<file path="config.mk">
export PLATFORM = ihp-sg13g2
export DESIGN_NAME = xfer_seq
export DESIGN_NICKNAME = d
export VERILOG_FILES = /design/src/rtl/xfer_seq.sv
export SDC_FILE = /design/constraint.sdc
export NUM_CORES = 1
export LEC_CHECK = 0
export BUFFER_PORTS_ARGS = -buffer_cell sg13g2_buf_2
export CAP_MARGIN = 20
export CORE_MARGIN = 22
export CORE_UTILIZATION = 60
export DETAILED_ROUTE_END_ITERATION = 10
export PLACE_DENSITY = 0.92
export SLEW_MARGIN = 15
export SYNTH_ARGS = -nofsm -noshare
export SYNTH_HDL_FRONTEND = slang
export SYNTH_SLANG_ARGS = --single-unit
</file>
<file path="constraint.sdc">
create_clock -name clk -period 2.1 [get_ports clk]
set_input_delay 0.42 -clock clk [delete_from_list [all_inputs] [get_ports clk]]
set_output_delay 0.42 -clock clk [all_outputs]
set_load 0.01 [all_outputs]
</file>
<file path="src/rtl/xfer_seq.sv">
// Byte/word transfer sequencer between a transfer register and memory.
// Every strobe and status output is registered from the next state.
module xfer_seq #(
    parameter int unsigned WAIT_MAX = 15
) (
    input  logic        clk,
    input  logic        rst_n,
    input  logic        start,
    input  logic        dir,
    input  logic        word,
    input  logic [15:0] addr_in,
    input  logic        mem_rdy,
    output logic        l_tl_n,
    output logic        l_th_n,
    output logic        a_tl_n,
    output logic        a_th_n,
    output logic        a_tx_addr_n,
    output logic        mem_rd_n,
    output logic        mem_wr_n,
    output logic [15:0] mem_addr,
    output logic        busy,
    output logic        done,
    output logic        err
);

    typedef enum logic [3:0] {
        IDLE,
        ADDR,
        LO_WAIT,
        LO_LATCH,
        GAP,
        HI_WAIT,
        HI_LATCH,
        DONE,
        ERR
    } state_t;

    localparam logic [7:0] CNT_LAST = 8'(WAIT_MAX - 1);

    state_t      state;
    state_t      state_nx;
    logic        dir_q;
    logic        word_q;
    logic [15:0] base;
    logic [7:0]  cnt;
    logic [7:0]  cnt_nx;
    logic        in_wait;
    logic        timeout;

    logic        l_tl_d;
    logic        l_th_d;
    logic        a_tl_d;
    logic        a_th_d;
    logic        a_tx_d;
    logic        rd_d;
    logic        wr_d;
    logic [15:0] addr_d;
    logic        busy_d;
    logic        done_d;
    logic        err_d;

    assign in_wait = (state == LO_WAIT) || (state == HI_WAIT);
    assign timeout = !mem_rdy && (cnt == CNT_LAST);

    always_ff @(posedge clk or negedge rst_n) begin
        if (!rst_n) begin
            state  <= IDLE;
            dir_q  <= 1'b0;
            word_q <= 1'b0;
            base   <= 16'h0000;
            cnt    <= 8'd0;
        end else begin
            state <= state_nx;
            cnt   <= cnt_nx;
            if (state == IDLE && start) begin
                dir_q  <= dir;
                word_q <= word;
            end
            if (state == ADDR) begin
                base <= addr_in;
            end
        end
    end

    always_comb begin
        state_nx = state;
        unique case (state)
            IDLE: begin
                if (start) begin
                    state_nx = ADDR;
                end
            end
            ADDR: state_nx = LO_WAIT;
            LO_WAIT: begin
                if (mem_rdy) begin
                    if (!dir_q) begin
                        state_nx = LO_LATCH;
                    end else if (word_q) begin
                        state_nx = GAP;
                    end else begin
                        state_nx = DONE;
                    end
                end else if (timeout) begin
                    state_nx = ERR;
                end
            end
            LO_LATCH: state_nx = word_q ? GAP : DONE;
            GAP:      state_nx = HI_WAIT;
            HI_WAIT: begin
                if (mem_rdy) begin
                    state_nx = dir_q ? DONE : HI_LATCH;
                end else if (timeout) begin
                    state_nx = ERR;
                end
            end
            HI_LATCH: state_nx = DONE;
            DONE:     state_nx = IDLE;
            ERR:      state_nx = IDLE;
            default:  state_nx = IDLE;
        endcase
    end

    // The counter only runs across consecutive not-ready WAIT cycles.
    always_comb begin
        cnt_nx = 8'd0;
        if (in_wait && !mem_rdy) begin
            cnt_nx = cnt + 8'd1;
        end
    end

    always_comb begin
        l_tl_d = 1'b1;
        l_th_d = 1'b1;
        a_tl_d = 1'b1;
        a_th_d = 1'b1;
        a_tx_d = 1'b1;
        rd_d   = 1'b1;
        wr_d   = 1'b1;
        busy_d = (state_nx != IDLE);
        done_d = 1'b0;
        err_d  = 1'b0;
        unique case (state_nx)
            ADDR: a_tx_d = 1'b0;
            LO_WAIT: begin
                if (dir_q) begin
                    wr_d   = 1'b0;
                    a_tl_d = 1'b0;
                end else begin
                    rd_d = 1'b0;
                end
            end
            HI_WAIT: begin
                if (dir_q) begin
                    wr_d   = 1'b0;
                    a_th_d = 1'b0;
                end else begin
                    rd_d = 1'b0;
                end
            end
            LO_LATCH: begin
                rd_d   = 1'b0;
                l_tl_d = 1'b0;
            end
            HI_LATCH: begin
                rd_d   = 1'b0;
                l_th_d = 1'b0;
            end
            DONE:    done_d = 1'b1;
            ERR:     err_d  = 1'b1;
            default: ;
        endcase
    end

    // Address is loaded on the way into each WAIT state and held otherwise.
    always_comb begin
        addr_d = mem_addr;
        if (state == ADDR) begin
            addr_d = addr_in;
        end else if (state == GAP) begin
            addr_d = base + 16'd1;
        end
    end

    always_ff @(posedge clk or negedge rst_n) begin
        if (!rst_n) begin
            l_tl_n      <= 1'b1;
            l_th_n      <= 1'b1;
            a_tl_n      <= 1'b1;
            a_th_n      <= 1'b1;
            a_tx_addr_n <= 1'b1;
            mem_rd_n    <= 1'b1;
            mem_wr_n    <= 1'b1;
            mem_addr    <= 16'h0000;
            busy        <= 1'b0;
            done        <= 1'b0;
            err         <= 1'b0;
        end else begin
            l_tl_n      <= l_tl_d;
            l_th_n      <= l_th_d;
            a_tl_n      <= a_tl_d;
            a_th_n      <= a_th_d;
            a_tx_addr_n <= a_tx_d;
            mem_rd_n    <= rd_d;
            mem_wr_n    <= wr_d;
            mem_addr    <= addr_d;
            busy        <= busy_d;
            done        <= done_d;
            err         <= err_d;
        end
    end

endmodule

</file>
==> run metrics, run 1 <==
xor/xnor share of the synthesized area 6.64%; clock-pin slew of the registers on the worst-case setup and hold paths 0.05 ns; RR Startpoint state[1]; crit path capture type flop; Die Span Y 134 microns; Tcrit/Tclk final 70.3%; Clock Sinks 55; Synth Cell Area 0.00481 sq mm; Post-CTS Hold Fix Bufs 0; synth top area cells dfrbpq_1, mux2_1, nor2_1, o21ai_1, xor2_1; post-layout min period 1.48 ns; Post-DP HPWL 6470 microns; Distinct cells, synth 27; via count 2038; reg2reg end mem_addr[5]; final worst slack 0.623 ns; hold_ws 0.284 ns; worst stage delay on the critical path 0.29 ns; first-pass GRT wire length 12500 microns; clock skew 0.00803 ns; critical path arrival 1.60 ns; Setup Buffers After CTS 0; hold_sp mem_addr[15]; Mean Syn Cell Area 18.2 sq um; crit path from mem_rdy; nets@finish 355; io pins 48; clock root cell buf_4; most frequent CP cell or4_1; R2R Setup Slk 0.63 ns; die span in x 134 microns; Pre-antenna DRT Iters 4; Initial DRC Count 84; RSZ-0062 raised after global routing no; Worst Path Max Fanout 7; peak supply drop 9.50 mV; gate count of the mapped netlist 264; area leader, netlist dfrbpq_1; PD cells 684 mW/mm^2; Synth Flop Type dfrbpq_1; status finished, final reports clean; Worst Tran Pin Value 0.277 ns; worst skew pair latency 0.23 ns; Routed Wire Length 8100 microns; Seq/Total Area, Yosys 56.0%; cts bufs inserted 9; post-synthesis mux area share 7.17%; Reg2Reg Depth 7; Final Max Slew Viols 0; largest net degree at the start of global routing 9; f_max 0.677 GHz; Synthesized Nets 286; htree depth 3; Area growth, synth to finish 13.1%; n_taps 0; Critical Path Start Type primary input; Hold EP mem_addr[15]; post-synth top area share 56.0%; maximum buffer depth of the clock tree 2; vias in the first global route 2035; Max-slew headroom 89.0%; CP delay by family, top simple AND/OR/NAND/NOR gates; Setup TNS 0 ns; Die ar. 0.0178 sq mm; Initial Utilization 61.9%; flops & latches, synth 55; total gr overflow 0; Setup violations, final 0; Slowest-stage cell, CP a221oi_1; Min-Delay Path Class reg2reg; overall routing resource usage 6.36%; simple-gate portion of the synthesized area 17.2%; initial antenna violation count 0; Setup CP Type in2reg; count leader, synth dfrbpq_1; PortBufs 47; GP Congestion 0.499; buffer and inverter count on the worst path 1; drt via density 6.14; crit-path cells buf_2, or4_1, or4_1, a221oi_1, nor3_1, mux2_1, a21o_1; Rows 23; Hold Path Depth 2; Setup WS pre-CTS 0.403 ns; yosys warns 1; total core area 0.00776 sq mm; max_cap viols 0; Leakage 0.180 uW; Antenna Cells 0; Final Hold Fails 0; CTS tree built; CP Depth 7; compound-cell area share of the yosys netlist 8.64%; drt wl/cell 24.4 microns; main combinational cell family by area after synthesis simple AND/OR/NAND/NOR gates; share of cells above drive strength 1 18.4%; antenna viol nets, final 0; required time worst endpoint 2.22 ns; DRC violations left 0; PnR Total Power 3720 uW; PostCTS Resize Cnt 0; synth cell count leaders dfrbpq_1, nor2_1, nand2_1; pins over their fanout limit 0
==> sequential cells by signal, summed over array words and instances, names as in the netlist <==
register / flops
mem_rd_n: 1
mem_addr: 16
mem_wr_n: 1
cnt: 8
l_th_n: 1
a_tx_addr_n: 1
base: 16
err: 1
dir_q: 1
a_tl_n: 1
done: 1
l_tl_n: 1
state: 3
a_th_n: 1
busy: 1
word_q: 1
==> where the power goes <==
part           internal, uW  total, uW  switching [uW]
clock                   159        367             207
sequential             1990       2210             211
combinational           554       1140             590
total                  2710       3720            1010
==> kinds of logic (layout without fill, tap and decap cells) <==
| group | count (synthesis) | after routing |
|---|---|---|
| AO/OA/AOI/OAI | 43 | 43 |
| XOR/XNOR | 22 | 22 |
| buffers and inverters | 31 | 99 |
| flip-flops | 55 | 55 |
| multiplexers | 19 | 19 |
| AND/OR/NAND/NOR | 94 | 94 |
==> worst max path at each step <==
stage | endpoint | slack (ns)
floorplan | mem_rd_n | 0.64
global placement | mem_rd_n | 0.49
detailed placement | mem_rd_n | 0.40
CTS | mem_addr[3] | 0.64
global route | mem_addr[4] | 0.48
finish | mem_rd_n | 0.62
==> worst min-delay path, stage by stage, from the launching register on <==
cell      delay, ns
dfrbpq_1       0.18
nand2_1        0.03
o21ai_1        0.04
==> layer usage <==
metal,wire (microns),global-route usage [%],vias to the layer above
Metal5,37,0,-
Metal4,252,0,2
Metal3,3410,9.31,56
Metal2,4400,17.1,903
Metal1,-,-,1077
==> through the flow <==
step / util, % / std cells / cell area (sq um)
2_1_floorplan: - / 264 / 4810
3_3_place_gp: 68.3 / 322 / 5300
3_5_place_dp: 68.3 / 322 / 5300
4_1_cts: 70.0 / 332 / 5440
5_1_grt: 70.0 / 332 / 5440
6_report: 70.0 / 332 / 5440
==> area by class of cell <==
class	instances	area (sq um)
clock inverters	1	5.44
inverters	21	114
flip-flops and latches	55	2690
clock buffers	9	131
fillers	342	2330
repair buffers	68	582
multi-input cells	178	1910
==> cells in the final DEF, fill, tap and decap left out <==
cell type / instances
dfrbpq_1: 55
buf_2: 49
nor2_1: 29
inv_1: 22
nand2_1: 22
o21ai_1: 21
mux2_1: 19
buf_1: 19
a21oi_1: 12
xor2_1: 12
nand3_1: 10
xnor2_1: 10
buf_4: 9
a22oi_1: 7
nand4_1: 6
or4_1: 4
nor3_1: 4
and2_1: 4
and3_1: 3
nor2b_1: 3
or2_2: 2
nor4_1: 2
nand2b_1: 2
and4_1: 2
a21o_1: 2
a221oi_1: 1
nor3_2: 1
(Power assumes the default switching activity.)
==> run 2: changes to the inputs <==
- CORE_UTILIZATION: 60 -> 50
- PLACE_DENSITY: 0.92 -> 0.82
- clock period: 2.1 -> 1.3 ns (I/O delays scaled with it)
==> run 2 against run 1 <==
Compared with the run above: non-clock buffer count is 30 higher; largest power group unchanged; critical path type is now reg2reg; sequential power is 60% higher; largest cell class unchanged; count of clock-buffer cells in the layout stayed put; clock skew is 0.00084 ns higher; register-to-register slack worse by 0.59 ns; via count is 3.3% higher; power is 68% higher; core utilization is 8.4 points lower.
==> run metrics, run 2 (synthesis results as in run 1) <==
Routed Wire Length 8660 microns; Post-CTS Hold Fix Bufs 0; Hold Path Depth 3; Die Span Y 142 microns; peak supply drop 17.3 mV; Regs by FF count base: 16 flops, mem_addr: 16 flops, cnt: 8 flops; Clock Sinks 55; io pins 48; first-pass GRT wire length 13200 microns; die span in x 142 microns; CTS tree built; Rows 25; max_cap viols 0; Leakage 0.250 uW; antenna viol nets, final 0; hold_ws 0.200 ns; Post-DP HPWL 6900 microns; Comb pwr share 33.4%; internal power 4510 uW; Setup violations, final 0; total gr overflow 0; Reg2Reg Depth 6; nets@finish 385; total core area 0.00925 sq mm; pins over their fanout limit 0; clock share of power 9.7%; worst skew pair latency 0.24 ns; maximum buffer depth of the clock tree 2; largest net degree at the start of global routing 9; post-layout min period 1.26 ns; htree depth 3; via count 2105; final worst slack 0.0383 ns; DRC violations left 0; clock skew 0.00887 ns; Max-slew headroom 89.7%; Final Max Slew Viols 0; Critical Path Start Type flop; status finished, final reports clean; Hold EP base[8]; share of cells above drive strength 1 19.9%; Final Hold Fails 0; initial antenna violation count 0; critical path arrival 1.38 ns; Tcrit/Tclk final 97.1%; sw frac 27.6%; sequential share of power 56.8%; Initial Utilization 52.0%; clock root cell buf_4; n_taps 0; f_max 0.793 GHz; hold_sp addr_in[8]; Antenna Cells 0; overall routing resource usage 5.91%; R2R Setup Slk 0.04 ns; cts bufs inserted 9; crit path from cnt[0]; commonest cells after routing, fill and taps aside dfrbpq_1, buf_2, buf_1; Area growth, synth to finish 18.6%; Min-Delay Path Class in2reg; PortBufs 47; vias in the first global route 2122; PD cells 1090 mW/mm^2; P_sw 1720 uW; Worst Tran Pin Value 0.258 ns; Initial DRC Count 115; Pre-antenna DRT Iters 4; fin util 61.6%; drt wl/cell 23.9 microns; reg2reg end mem_rd_n; required time worst endpoint 1.42 ns; crit path capture type flop; drt via density 5.81; Setup WS pre-CTS -0.112 ns; Worst Path Max Fanout 4; RR Startpoint cnt[0]; clock-pin slew of the registers on the worst-case setup and hold paths 0.05 ns; Die ar. 0.0202 sq mm; GP Congestion 0.486; Setup CP Type reg2reg; RSZ-0062 raised after global routing yes
==> run 2: worst max-delay path, cell delays in order (launching register included) <==
cell      delay, ns
dfrbpq_1       0.18
or4_1          0.19
or4_1          0.20
a221oi_1       0.20
nor3_1         0.10
mux2_1         0.14
a21o_1         0.12
==> run 2: worst max path at each step <==
stage               end  slack (ns)  depth (start not counted)
2_1_floorplan  mem_rd_n       0.001                          6
3_3_place_gp   mem_rd_n       -0.08                          7
3_5_place_dp   mem_rd_n       -0.11                          7
4_1_cts        mem_rd_n        0.03                          8
5_1_grt        mem_rd_n       -0.03                          6
6_report       mem_rd_n        0.04                          6
==> run 2: metal layers <==
layer | wire length [microns] | vias to the layer above | track usage (%) | share of wire [%]
Metal5 | 0 | - | 0 | 0
Metal4 | 107 | 0 | 0 | 1.2
Metal3 | 3590 | 24 | 8.93 | 41
Metal2 | 4960 | 944 | 15.5 | 57
Metal1 | - | 1137 | - | -
==> run 2: cell type report <==
type | count | area [sq um]
fillers | 486 | 3550
flip-flops and latches | 55 | 2700
multi-input cells | 178 | 1930
repair buffers | 98 | 822
clock buffers | 9 | 131
inverters | 21 | 114
clock inverters | 1 | 5.44
==> run 2: through the flow <==
step / total power (uW) / std cells / TNS, ns / area, sq um
after detailed placement: 5620 / 351 / -0.451 / 5530
after global routing: 6560 / 362 / -0.0306 / 5700
after global placement: 5520 / 351 / -0.205 / 5530
final: 6230 / 362 / 0 / 5700
after floorplan: 4840 / 264 / 0 / 4810
after CTS: 6210 / 361 / 0 / 5670
==> run 2: timing repair <==
item                       4_1_cts  5_1_grt
resized for setup                0        7
setup endpoints to repair        0        7
setup buffers                    0        1
==> run 2: power by group through the flow <==
stage	Clock (uW)	Sequential, uW	Combinational, uW
finish	607	3540	2080
floorplan	0	3550	1290
global placement	0	3540	1980
global route	670	3590	2310
detailed placement	0	3560	2060
CTS	620	3530	2060
==> run 3: changes to the inputs <==
- BUFFER_PORTS_ARGS: -buffer_cell sg13g2_buf_2 -> unset
- CORE_UTILIZATION: 50 -> 55
- CTS_CLUSTER_DIAMETER: unset -> 50
- DONT_BUFFER_PORTS: unset -> 1
==> run 3 against run 2 <==
Compared with the run above: the run now ends with negative setup slack unresolved; register-to-register slack worse by 0.05 ns; hold slack worse by 0.079 ns; die area down 6.3%; clock skew down 0.0030 ns; combinational power down 14%; power down 4.0%; sequential share of layout area up 5.0 points; first-iteration DRC count up 0.87%; via count down 7.4%; critical path depth up 1; critical path type unchanged; critical endpoint unchanged; highest routed layer unchanged.
==> run metrics, run 3 (synthesis results as in run 1) <==
largest net degree at the start of global routing 56; clock root cell buf_4; Clock Sinks 55; peak supply drop 6.80 mV; Initial DRC Count 116; io pins 48; CTS tree built; Comb pwr share 29.7%; sequential share of power 60.2%; cts bufs inserted 9; nets@finish 321; Worst Path Max Fanout 4; via count 1950; Min-Delay Path Class in2async; post-layout min period 1.32 ns; Tcrit/Tclk final 101%; Final Max Slew Viols 0; status finished, violations left; RSZ-0062 raised after global routing yes; Placement Cell Area 0.00494 sq mm; clock-pin slew of the registers on the worst-case setup and hold paths 0.05 ns; GP Congestion 0.504; final instance area 0.00515 sq mm; die span in x 138 microns; critical path arrival 1.44 ns; drt wl/cell 27.8 microns; failing checks negative setup slack; commonest cells after routing, fill and taps aside dfrbpq_1, buf_1, nor2_1; Final Hold Fails 0; Setup violations, final 1; first-pass GRT wire length 12700 microns; Setup CP Type reg2reg; Post-DP HPWL 6060 microns; worst skew pair latency 0.24 ns; Detail Route Metal4 WL 182 microns; internal power 4320 uW; fin util 61.0%; max_cap viols 0; Post-CTS Hold Fix Bufs 0; DRC violations left 0; Initial Utilization 56.9%; commonest non-fill, non-tap cell in the layout dfrbpq_1; final worst slack -0.0161 ns; vias in the first global route 1982; Die ar. 0.0189 sq mm; f_max 0.760 GHz; Leakage 0.228 uW; Setup TNS -0.0161 ns; n_taps 0; PD cells 1160 mW/mm^2; drt via density 6.54; initial antenna violation count 0; antenna viol nets, final 0; Regs by FF count base: 16 flops, mem_addr: 16 flops, cnt: 8 flops; share of cells above drive strength 1 7.72%; PortBufs 0; # fillers 441; sw frac 27.8%; WL Metal2 4300 microns; maximum buffer depth of the clock tree 2; Max-slew headroom 90.8%; Critical Path Start Type flop; Worst Tran Pin Value 0.231 ns; P_sw 1660 uW; Area growth, synth to finish 7.17%; Antenna Cells 0; total gr overflow 0; htree depth 3; clock share of power 10.1%; Rows 24; Die Span Y 138 microns; Routed Wire Length 8280 microns; pins over their fanout limit 0; clock skew 0.00587 ns; total core area 0.00845 sq mm; Pre-antenna DRT Iters 4; Metal3 WL 3790 microns; overall routing resource usage 5.98%; crit path capture type flop; required time worst endpoint 1.42 ns
## run 3: changes by cell type in the layout (fill, tap and decap cells not counted), moves of 2 or more
cell / previous run / this run
buf_2: 52 / 3
buf_1: 45 / 31
dfrbpq_1: 52 / 54
dfrbpq_2: 3 / 1
nor3_1: 4 / 2
nor3_2: 1 / 3
## run 3: stage by stage
| step | total power [uW] | setup WS (ns) | std cells | hold slack (ns) |
|---|---|---|---|---|
| after floorplan | 4840 | 0.00107 | 264 | 0.287 |
| after global placement | 5240 | -0.00667 | 285 | 0.314 |
| after detailed placement | 5310 | -0.0699 | 285 | 0.318 |
| after CTS | 5920 | 0.00431 | 295 | 0.120 |
| after global routing | 6310 | -0.123 | 298 | 0.108 |
| final | 5980 | -0.0161 | 298 | 0.121 |
## run 3: worst paths after layout
| kind | start | to | slack [ns] | cells after the start |
|---|---|---|---|---|
| worst max-delay path | cnt[0] | mem_rd_n | -0.02 | 7 |
| worst min-delay path | rst_n | cnt[4] | 0.12 | 0 |
| worst max register to register | cnt[0] | mem_rd_n | -0.02 | 7 |
| worst min register to register | mem_addr[5] | mem_addr[5] | 0.32 | 2 |
| max in group asynchronous | rst_n | base[15] | 1.13 | 0 |
| min in group clk | addr_in[8] | base[8] | 0.13 | 2 |
## run 3: area by class of cell
type / count / area [sq um] / area share [%]
flip-flops and latches: 55 / 2700 / 52.3
multi-input cells: 178 / 1950 / 37.9
repair buffers: 34 / 252 / 4.89
clock buffers: 9 / 131 / 2.54
inverters: 21 / 116 / 2.25
clock inverters: 1 / 5.44 / 0.106
## run 3: power by group through the flow
| stage | registers (uW) | logic, uW | clock network [uW] |
|---|---|---|---|
| after floorplan | 3550 | 1290 | 0 |
| after global placement | 3630 | 1600 | 0 |
| after detailed placement | 3640 | 1670 | 0 |
| after CTS | 3620 | 1680 | 619 |
| after global routing | 3670 | 1970 | 673 |
| final | 3600 | 1780 | 604 |
## run 3: repair_timing
action | in CTS | in global routing
setup buffers | 0 | 3
gates cloned | 0 | 0
resized for setup | 0 | 9
pin swaps | 1 | 6
endpoints found under the setup margin | 1 | 15
## run 3: critical path, stage by stage (launching register included)
cell	delay, ns
dfrbpq_1	0.18
or4_1	0.19
or4_1	0.24
a221oi_1	0.17
buf_2	0.13
nor3_2	0.04
mux2_1	0.14
a21o_1	0.11
## run 3: routing by layer
layer | GRT usage (%) | vias up | share of wire [%]
Metal1 | - | 1007 | -
Metal2 | 14.7 | 912 | 52
Metal3 | 9.70 | 31 | 46
Metal4 | 0.196 | 0 | 2.2
Metal5 | 0 | - | 0
